===== src/rtl/config_multiplier_serial.sv =====
// rtl/config_multiplier_serial.sv - serial radix-4 multiplier, full width or two independent half-width lanes
module config_multiplier_serial #(
    parameter int WIDTH = 8
) (
    input  logic                 clk,
    input  logic                 rst_n,
    input  logic                 in_valid,
    output logic                 in_ready,
    input  logic [WIDTH-1:0]     multiplier,
    input  logic [WIDTH-1:0]     multiplicand,
    input  logic                 halvedPrecision,
    output logic                 out_valid,
    input  logic                 out_ready,
    output logic [2*WIDTH-1:0]   product,
    output logic                 busy
);

    localparam int NUM_DIGITS = WIDTH / 2;
    localparam int CW         = (NUM_DIGITS > 1) ? $clog2(NUM_DIGITS) : 1;
    localparam int SW         = $clog2(2 * WIDTH);
    localparam logic [CW-1:0] LAST_DIGIT = CW'(NUM_DIGITS - 1);
    localparam logic [CW-1:0] LANE_SPLIT = CW'(NUM_DIGITS / 2);

    generate
        if (WIDTH < 4 || (WIDTH % 4) != 0) begin : g_bad_width
            $error("config_multiplier_serial: WIDTH must be a multiple of 4 and at least 4");
        end
    endgenerate

    typedef enum logic [1:0] {
        IDLE = 2'd0,
        BUSY = 2'd1,
        DONE = 2'd2
    } state_t;

    state_t               state;
    logic [CW-1:0]        cnt;
    logic [2*WIDTH-1:0]   acc;
    logic [WIDTH-1:0]     mul_q;
    logic [WIDTH-1:0]     mcd_q;
    logic                 half_q;

    logic [1:0]           digit;
    logic [SW-1:0]        shamt;
    logic [2*WIDTH-1:0]   base;
    logic [2*WIDTH-1:0]   term;

    // Upper-lane digits sit WIDTH/2 bits higher in the accumulator so each
    // lane product lands in its own WIDTH-bit half with no cross-lane terms.
    always_comb begin
        digit = mul_q[{cnt, 1'b0} +: 2];
        shamt = SW'({cnt, 1'b0});
        base  = {{WIDTH{1'b0}}, mcd_q};
        if (half_q) begin
            if (cnt < LANE_SPLIT) begin
                base = {{(WIDTH + WIDTH/2){1'b0}}, mcd_q[WIDTH/2-1:0]};
            end else begin
                base  = {{(WIDTH + WIDTH/2){1'b0}}, mcd_q[WIDTH-1:WIDTH/2]};
                shamt = shamt + SW'(WIDTH / 2);
            end
        end
        term = (base * {{(2*WIDTH-2){1'b0}}, digit}) << shamt;
    end

    always_ff @(posedge clk) begin
        if (!rst_n) begin
            state  <= IDLE;
            cnt    <= '0;
            acc    <= '0;
            mul_q  <= '0;
            mcd_q  <= '0;
            half_q <= 1'b0;
        end else begin
            case (state)
                IDLE: begin
                    if (in_valid) begin
                        mul_q  <= multiplier;
                        mcd_q  <= multiplicand;
                        half_q <= halvedPrecision;
                        acc    <= '0;
                        cnt    <= '0;
                        state  <= BUSY;
                    end
                end
                BUSY: begin
                    acc <= acc + term;
                    if (cnt == LAST_DIGIT) begin
                        cnt   <= '0;
                        state <= DONE;
                    end else begin
                        cnt <= cnt + CW'(1);
                    end
                end
                DONE: begin
                    if (out_ready) begin
                        state <= IDLE;
                    end
                end
                default: state <= IDLE;
            endcase
        end
    end

    assign in_ready  = (state == IDLE);
    assign busy      = (state == BUSY);
    assign out_valid = (state == DONE);
    assign product   = out_valid ? acc : '0;

endmodule

===== config.mk =====
export PLATFORM = ihp-sg13g2
export DESIGN_NAME = config_multiplier_serial
export DESIGN_NICKNAME = d
export VERILOG_FILES = /design/src/rtl/config_multiplier_serial.sv
export SDC_FILE = /design/constraint.sdc
export NUM_CORES = 1
export LEC_CHECK = 0
export BUFFER_PORTS_ARGS = -buffer_cell sg13g2_buf_4
export CELL_PAD_IN_SITES_DETAIL_PLACEMENT = 1
export CELL_PAD_IN_SITES_GLOBAL_PLACEMENT = 2
export CORE_UTILIZATION = 40
export DETAILED_ROUTE_END_ITERATION = 8
export HOLD_SLACK_MARGIN = 0.08
export MAX_ROUTING_LAYER = Metal4
export PLACE_DENSITY = 0.95
export SLEW_MARGIN = 20
export SYNTH_ARGS = -nofsm -noshare
export SYNTH_HDL_FRONTEND = slang
export SYNTH_SLANG_ARGS = --single-unit

===== constraint.sdc =====
create_clock -name clk -period 7.1 [get_ports clk]
set_input_delay 0 -clock clk [delete_from_list [all_inputs] [get_ports clk]]
set_output_delay 0 -clock clk [all_outputs]
set_load 0.01 [all_outputs]

===== ihp-sg13g2_excerpts/config.mk =====
# Some lines of ihp-sg13g2/config.mk
# The design's config.mk overrides what is set with ?=.
export DONT_USE_CELLS += \
sg13g2_lgcp_1 \
sg13g2_sighold \
sg13g2_slgcp_1 \
sg13g2_dfrbp_2
export CORE_MARGIN ?= 17.5
export PLACE_DENSITY ?= 0.65
export MIN_ROUTING_LAYER    ?= Metal2
export MAX_ROUTING_LAYER    ?= Metal5

===== ihp-sg13g2_excerpts/tech.lef =====
# Some lines of ihp-sg13g2/lef/sg13g2_tech.lef
LAYER Metal2
  TYPE ROUTING ;
  DIRECTION VERTICAL ;
  PITCH 0.48 ;
  WIDTH 0.20 ;
END Metal2
LAYER Metal3
  TYPE ROUTING ;
  DIRECTION HORIZONTAL ;
  PITCH 0.42 ;
  WIDTH 0.20 ;
END Metal3
LAYER Metal4
  TYPE ROUTING ;
  DIRECTION VERTICAL ;
  PITCH 0.48 ;
  WIDTH 0.20 ;
END Metal4
LAYER Metal5
  TYPE ROUTING ;
  DIRECTION HORIZONTAL ;
  PITCH 0.42 ;
  WIDTH 0.20 ;
END Metal5
# Some lines of ihp-sg13g2/lef/sg13g2_stdcell.lef
SITE CoreSite
  CLASS CORE ;
  SIZE 0.48 BY 3.78 ;
END CoreSite

===== ihp-sg13g2_excerpts/setRC.tcl =====
# Some lines of ihp-sg13g2/setRC.tcl
# kohm/um and pF/um, for estimates until the routed wires are extracted.
set_layer_rc -layer Metal2 -resistance 2.53519E-03 -capacitance 1.69121E-04
set_layer_rc -layer Metal3 -resistance 1.54329E-03 -capacitance 1.82832E-04
set_layer_rc -layer Metal4 -resistance 6.31424E-04 -capacitance 1.66454E-04
set_layer_rc -layer Metal5 -resistance 6.84051E-04 -capacitance 8.57431E-05
set_wire_rc -signal -resistance 2.07259E-03 -capacitance 1.73072E-04
set_wire_rc -clock -resistance 2.48603E-03 -capacitance 1.44812E-04

===== ihp-sg13g2_excerpts/cells.lib =====
/* Excerpt of the cell library that the flow read, with its values unchanged. It holds, for a
   selection of cell families, the type with the most total area after synthesis. It also covers
   part of the worst setup path after layout. Delay tables are given for some arcs of that path.
   Where several tables fit an arc's edges, the slowest sets its delay; tables that set no delay on
   this path are left out. Further tables are examples, with their first few index points only.
   Other cells, attributes and tables are omitted. */
/* ihp-sg13g2/lib/sg13g2_stdcell_typ_1p20V_25C.lib */
library (sg13g2_stdcell_typ_1p20V_25C) {
  delay_model : table_lookup;
  capacitive_load_unit (1,pf);
  leakage_power_unit : "1pW";
  time_unit : "1ns";
  voltage_unit : "1V";
  nom_temperature : 25;
  nom_voltage : 1.2;
  operating_conditions (sg13g2_stdcell_typ_1p20V_25C) {
    process : 1;
    temperature : 25;
    voltage : 1.2;
  }
  power_lut_template (POWER_7x7ds1) {
    variable_1 : input_transition_time;
    variable_2 : total_output_net_capacitance;
  }
  lu_table_template (TIMING_DELAY_7x7ds1) {
    variable_1 : input_net_transition;
    variable_2 : total_output_net_capacitance;
  }
  power_lut_template (passive_POWER_7x1ds1) {
    variable_1 : input_transition_time;
  }
  cell (sg13g2_a221oi_1) {
    area : 14.5152;
    pin (Y) {
      direction : "output";
      function : "!((A1*A2)+(B1*B2)+C1)";
      timing () {
        related_pin : "B1";
        timing_sense : negative_unate;
        timing_type : combinational;
        when : "(A1 * !A2 * B2 * !C1)";
        cell_rise (TIMING_DELAY_7x7ds1) {
          index_1 ("0.0186, 0.0966, 0.174, 0.3294, 0.6408, 1.263, 2.5074");
          index_2 ("0.001, 0.0234, 0.039, 0.0648, 0.108, 0.18, 0.3");
          values ( \
            "0.0954356, 0.296232, 0.433787, 0.660945, 1.04095, 1.67418, 2.72955", \
            "0.122105, 0.32595, 0.464102, 0.691878, 1.0722, 1.70558, 2.76193", \
            "0.141586, 0.351917, 0.490416, 0.718543, 1.0994, 1.73289, 2.78956", \
            "0.169938, 0.40228, 0.54362, 0.772564, 1.15366, 1.78748, 2.84372", \
            "0.207464, 0.48954, 0.64349, 0.881386, 1.26593, 1.90095, 2.95675", \
            "0.254606, 0.618826, 0.801697, 1.06937, 1.4767, 2.12261, 3.17955", \
            "0.323366, 0.80188, 1.03714, 1.36095, 1.83484, 2.5348, 3.6255" \
          );
        }
      }
    }
    pin (A1) {
      direction : "input";
      capacitance : 0.00296655;
    }
    pin (A2) {
      direction : "input";
      capacitance : 0.00300247;
    }
    pin (B1) {
      direction : "input";
      capacitance : 0.00292453;
    }
    pin (B2) {
      direction : "input";
      capacitance : 0.00302059;
    }
    pin (C1) {
      direction : "input";
      capacitance : 0.0028559;
    }
  }
  cell (sg13g2_buf_1) {
    area : 7.2576;
    pin (X) {
      direction : "output";
      function : "A";
      timing () {
        related_pin : "A";
        timing_sense : positive_unate;
        timing_type : combinational;
        cell_rise (TIMING_DELAY_7x7ds1) {
          index_1 ("0.0186, 0.0966, 0.174, 0.3294, 0.6408, 1.263, 2.5074");
          index_2 ("0.001, 0.0234, 0.039, 0.0648, 0.108, 0.18, 0.3");
          values ( \
            "0.0497009, 0.115315, 0.158891, 0.230819, 0.350969, 0.551218, 0.884669", \
            "0.0829743, 0.149228, 0.192875, 0.26469, 0.385024, 0.585176, 0.91895", \
            "0.103788, 0.170779, 0.214343, 0.286279, 0.406452, 0.606907, 0.940268", \
            "0.132908, 0.202704, 0.246186, 0.317797, 0.437829, 0.63809, 0.971759", \
            "0.172056, 0.249008, 0.292117, 0.363637, 0.483223, 0.683356, 1.01661", \
            "0.224761, 0.315172, 0.358203, 0.429152, 0.5489, 0.747993, 1.08054", \
            "0.295565, 0.406667, 0.45348, 0.525325, 0.64542, 0.845755, 1.1786" \
          );
        }
      }
    }
    pin (A) {
      direction : "input";
      capacitance : 0.00226339;
    }
  }
  cell (sg13g2_dfrbpq_1) {
    area : 48.9888;
    cell_leakage_power : 510.516;
    pin (Q) {
      direction : "output";
      function : "IQ";
    }
    pin (CLK) {
      direction : "input";
      capacitance : 0.00276968;
      internal_power () {
        rise_power (passive_POWER_7x1ds1) {
          index_1 ("0.0186, 0.0966, 0.174");
          values ( \
            "0.0110468, 0.0106605, 0.0106869" \
          );
        }
      }
    }
    pin (D) {
      direction : "input";
      capacitance : 0.00141962;
    }
    pin (RESET_B) {
      direction : "input";
      capacitance : 0.00508666;
    }
    ff (IQ,IQN) {
      clear : "RESET_B'";
      clocked_on : "CLK";
      next_state : "D";
    }
  }
  cell (sg13g2_nand2_1) {
    area : 7.2576;
    cell_leakage_power : 81.2456;
    pin (Y) {
      direction : "output";
      function : "!(A*B)";
    }
    pin (A) {
      direction : "input";
      capacitance : 0.00288593;
    }
    pin (B) {
      direction : "input";
      capacitance : 0.00297812;
    }
  }
  cell (sg13g2_nor2_1) {
    area : 7.2576;
    cell_leakage_power : 82.9235;
    pin (Y) {
      direction : "output";
      function : "!(A+B)";
    }
    pin (A) {
      direction : "input";
      capacitance : 0.00304068;
    }
    pin (B) {
      direction : "input";
      capacitance : 0.00291906;
    }
  }
  cell (sg13g2_o21ai_1) {
    area : 9.072;
    cell_leakage_power : 126.64;
    pin (Y) {
      direction : "output";
      function : "!((A1+A2)*B1)";
      internal_power () {
        related_pin : "B1";
        rise_power (POWER_7x7ds1) {
          index_1 ("0.0186, 0.0966");
          index_2 ("0.001, 0.0234");
          values ( \
            "0.00172614, 0.00224959", \
            "0.00156982, 0.00200902" \
          );
        }
      }
    }
    pin (A1) {
      direction : "input";
      capacitance : 0.00337155;
    }
    pin (A2) {
      direction : "input";
      capacitance : 0.0033406;
    }
    pin (B1) {
      direction : "input";
      capacitance : 0.00320963;
    }
  }
}

; ---- Cells and area after synthesis, for the excerpt's cell types
[synth_cell_usage]
columns = lib_cell, count, area_um2
row1 = dfrbpq_1, 37, 1812.6
row2 = o21ai_1, 57, 517.1
row3 = nand2_1, 66, 479.0
row4 = nor2_1, 56, 406.4
row5 = buf_1, 35, 254.0
row6 = a221oi_1, 14, 203.2
row7 = types not in the excerpt (30), 307, 3259.8
row8 = all cells, 572, 6932.1

; ---- Worst setup path after layout, arc by arc
; With extracted wires. A load is pins plus wire; the timer also models wire resistance, so a delay can differ from the table's value at that load.
[layout_launch]
path_kind = flip-flop to flip-flop
launch_clk_at_ns = 0.2267
[layout_arcs]
columns = lib_cell, pins, edge_in_out, wire_delay_in_ns, input_transition_ns, fanout, load_pF, cell_delay_ns
row1 = dfrbpq_1, CLK to Q, rise to rise, 0.0000, 0.0416, 7, 0.0325, 0.2578
row2 = buf_1, A to X, rise to rise, 0.0003, 0.1371, 8, 0.0467, 0.2252
row3 = mux4_1, S1 to X, rise to rise, 0.0005, 0.1950, 7, 0.0293, 0.2261
row4 = buf_1, A to X, rise to rise, 0.0004, 0.1345, 7, 0.0364, 0.1955
row5 = buf_1, A to X, rise to rise, 0.0007, 0.1541, 6, 0.0290, 0.1806
row6 = nand3_1, C to Y, rise to fall, 0.0004, 0.1246, 3, 0.0172, 0.1932
row7 = or3_1, A to X, fall to fall, 0.0002, 0.1721, 3, 0.0157, 0.2284
row8 = nand2_1, B to Y, fall to rise, 0.0001, 0.0760, 2, 0.0115, 0.0813
row9 = xnor2_1, A to Y, rise to fall, 0.0001, 0.0667, 3, 0.0139, 0.1238
row10 = a221oi_1, B1 to Y, fall to rise, 0.0002, 0.1015, 5, 0.0267, 0.3567
row11 = inv_1, A to Y, rise to fall, 0.0007, 0.3868, 2, 0.0112, 0.1350
row12 = a221oi_1, A2 to Y, fall to rise, 0.0001, 0.1033, 3, 0.0147, 0.2739
row13 = o21ai_1, A2 to Y, rise to fall, 0.0002, 0.2424, 2, 0.0096, 0.1344
row14 = nand3_1, B to Y, fall to rise, 0.0001, 0.0904, 2, 0.0134, 0.0982
row15 = a221oi_1, C1 to Y, rise to fall, 0.0001, 0.0905, 4, 0.0252, 0.1237
row16 = o21ai_1, A1 to Y, fall to rise, 0.0007, 0.1842, 2, 0.0085, 0.1732
row17 = nand4_1, C to Y, rise to fall, 0.0001, 0.1363, 1, 0.0075, 0.1682
row18 = xnor2_1, A to Y, fall to rise, 0.0001, 0.1242, 2, 0.0083, 0.1340
row19 = and4_1, D to X, rise to rise, 0.0001, 0.1200, 1, 0.0051, 0.1892
row20 = or3_1, A to X, rise to rise, 0.0000, 0.0468, 1, 0.0020, 0.0824
[layout_path_end]
arrival_ns = 3.8126
required_ns = 7.2151
setup_slack_ns = 3.4025

==> qor.csv <==
metric,value,unit
Final Wtd Congestion,0.624,
Mapped Cells,572,
Ports,40,
Metal3 Track Usage GR,0.127,
Crit path max-delay family,compound AO/OA/AOI/OAI gates,
syn avg cell area,12.1,sq um
worst clock skew,0.0121,ns
Slew @ Worst Pin,0.393,ns
Metal4 Track Usage GR,0,
Slowest cell on crit path,a221oi_1,
largest cells by area after synthesis,"dfrbpq_1 26%, o21ai_1 7.5%, nand2_1 6.9%",
average wire per standard cell,25.7,microns
Yosys top cell area share,0.261,
Core Area,0.0168,sq mm
fmax,270,MHz
start point of the worst hold path,in_valid,
IO buf count,39,
largest net degree at the start of global routing,9,
vias in the first global route,4467,
final setup fails,0,
share of cells above drive strength 1,0.0844,
GRT overflow,0,
cells on worst reg2reg path,19,
first-pass iteration count of the detailed router,4,
clk root buf,buf_4,
PwrDens,60.7,mW/mm^2
latest clock arrival within the worst-skew pair,0.24,ns
CP Buf/Inv Count,4,
Metal2 Track Usage GR,0.233,
CTS Buffer Depth,2,
unrepaired setup endpoints after global routing,false,
"area leader, netlist",dfrbpq_1,
Leakage,509,nW
Fillers,1286,
"Min Clock Period, post-route",3.70,ns
Initial DRC Count,269,
CP cell instances,buf_1 -> mux4_1 -> buf_1 -> buf_1 -> nand3_1 -> or3_1 -> nand2_1 -> xnor2_1 -> a221oi_1 -> inv_1 -> a221oi_1 -> o21ai_1 -> nand3_1 -> a221oi_1 -> o21ai_1 -> nand4_1 -> xnor2_1 -> and4_1 -> or3_1,
slew margin rel.,0.843,
maximum vdd drop,0.901,mV
CTS H-Tree Depth,3,
Die X,167,microns
max-fanout violation count,0,
Num CTS Buffers,9,
R2R setup slack,3.40,ns
"CTS clk-pin slew, worst paths",0.05,ns
final hold violation count,0,
Worst Setup SP,cnt[1],
clk sinks,37,
HPWL Detailed,13.7,mm
Yosys reg bits,37,
CTS tree,done,
Worst EP required,7.22,ns
CP Class,flip-flop to flip-flop,
synthesized cell area,0.00693,sq mm
Post-Route WL,17.4,mm
Placed Cells,640,
diode count,0,
area grow syn2layout,17.4,%
DRC,0,
number of antenna-violating nets in the routed design,0,
Max-cap violations,0,
Rows,34,
vias per cell,6.41,
hold worst-path end,mcd_q[7],
Hold Path Stages,4,
initial antenna violation count,0,
GR Util All Layers,0.121,
final std cells w/o fill,675,
Worst R2R Start,cnt[1],
Setup TNS,0,ns
worst hold path type,input pin to flip-flop,
GR peak layer,Metal2,
Yosys warnings,1,
Initial Utilization,0.412,
worst r2r dst,acc[14],
Final Hold Slack,0.114,ns
status,finished clean,
period utilization,0.521,
area of the die,0.0278,sq mm
die height,167,microns
Slew Limit Fails,0,
first-pass GRT wire length,28.7,mm
post-synth cell types,36,
# Taps,0,
"Seq/Total Area, Yosys",0.261,
Final #Nets,695,
Worst setup SP type,flip-flop,
max incr delay on CP,0.36,ns
kind of end point of the critical path,flip-flop,
crit path max fanout,8,
DR vias,4329,
Worst EP arrival,3.81,ns
power breakdown:
part           internal (mW)  total [mW]  switching [mW]
combinational         0.0374      0.0941          0.0566
sequential             0.291       0.297         0.00613
clock                 0.0478       0.103          0.0551
total                  0.376       0.494           0.118
metal layers:
metal	vias up	wire [microns]
Metal5	-	0
Metal3	102	7340
Metal1	2217	-
Metal2	2010	9520
Metal4	0	504
Yosys cell counts (all sizes together):
cell,number
nand2,67
o21ai,57
nor2,56
buf,50
a21oi,48
nand3,41
dfrbpq,37
inv,24
and2,22
nand4,22
nor3,20
a22oi,19
a21o,14
a221oi,14
xnor2,14
nand2b,10
mux2,8
or2,8
and3,7
and4,7
xor2,6
nor2b,5
nor4,5
or3,5
mux4,2
nand3b,2
or4,1
tiehi,1
cell usage in the layout, fill, tap and decap left out, types with 23 or more instances in the layout:
cell type,instances
tiehi,37
nor2_1,56
buf_1,43
dlygate4sd3_1,23
a21oi_1,44
nand3_1,41
buf_4,48
inv_1,26
nand2_1,66
dfrbpq_1,37
o21ai_1,57
how the worst max path moves through the flow:
| stage | to | slack, ns | cells past startpoint |
|---|---|---|---|
| detailed placement | acc[13] | 3.47 | 19 |
| global placement | acc[13] | 3.62 | 19 |
| CTS | acc[13] | 3.43 | 19 |
| global route | acc[13] | 3.01 | 19 |
| floorplan | acc[13] | 4.32 | 22 |
| finish | acc[14] | 3.40 | 19 |
tightest hold or removal path: cells and delay by family:
family	cells	cell delay (ns)
compound gates	1	0.05
buf+inv	2	0.20
simple gates	1	0.06
repair_timing:
action | in CTS | in global routing
resized for setup | 0 | 0
setup buffers | 0 | 0
endpoints found under the hold margin | 22 | 0
hold buffers | 23 | 0
state kept, by name (all words and copies together) (netlist names):
register / flops
acc: 16
cnt: 2
half_q: 1
mcd_q: 8
mul_q: 8
state: 2
kinds of logic (layout without fill, tap and decap cells):
kind of cell              count (synthesis)  in the layout  synth area share
other                                     1             37           0.00105
and+or+nand+nor                         278            278             0.354
AOI/OAI and AO/OA                       152            152             0.225
xor gates and xnor gates                 20             20            0.0419
buffers and inverters                    74            141            0.0845
DFF                                      37             37             0.261
muxes                                    10             10            0.0319
layout make-up:
type / instances / area (sq um) / share of cell area
Clock inverter: 3 / 16.3 / 0.00201
Inverter: 24 / 132 / 0.0163
Timing Repair Buffer: 105 / 1250 / 0.154
Multi-Input combinational cell: 460 / 4530 / 0.556
Tie cell: 37 / 269 / 0.0330
Clock buffer: 9 / 131 / 0.0160
Sequential cell: 37 / 1810 / 0.223
stage by stage:
step / power [mW] / area [sq um] / setup slack [ns] / utilization
after floorplan: 0.360 / 7190 / 4.32 / -
final: 0.494 / 8140 / 3.40 / 0.483
after CTS: 0.496 / 8140 / 3.43 / 0.483
after global routing: 0.517 / 8140 / 3.01 / 0.483
after global placement: 0.382 / 7620 / 3.62 / 0.452
after detailed placement: 0.385 / 7620 / 3.47 / 0.452
Power figures use the tool's default switching activity.
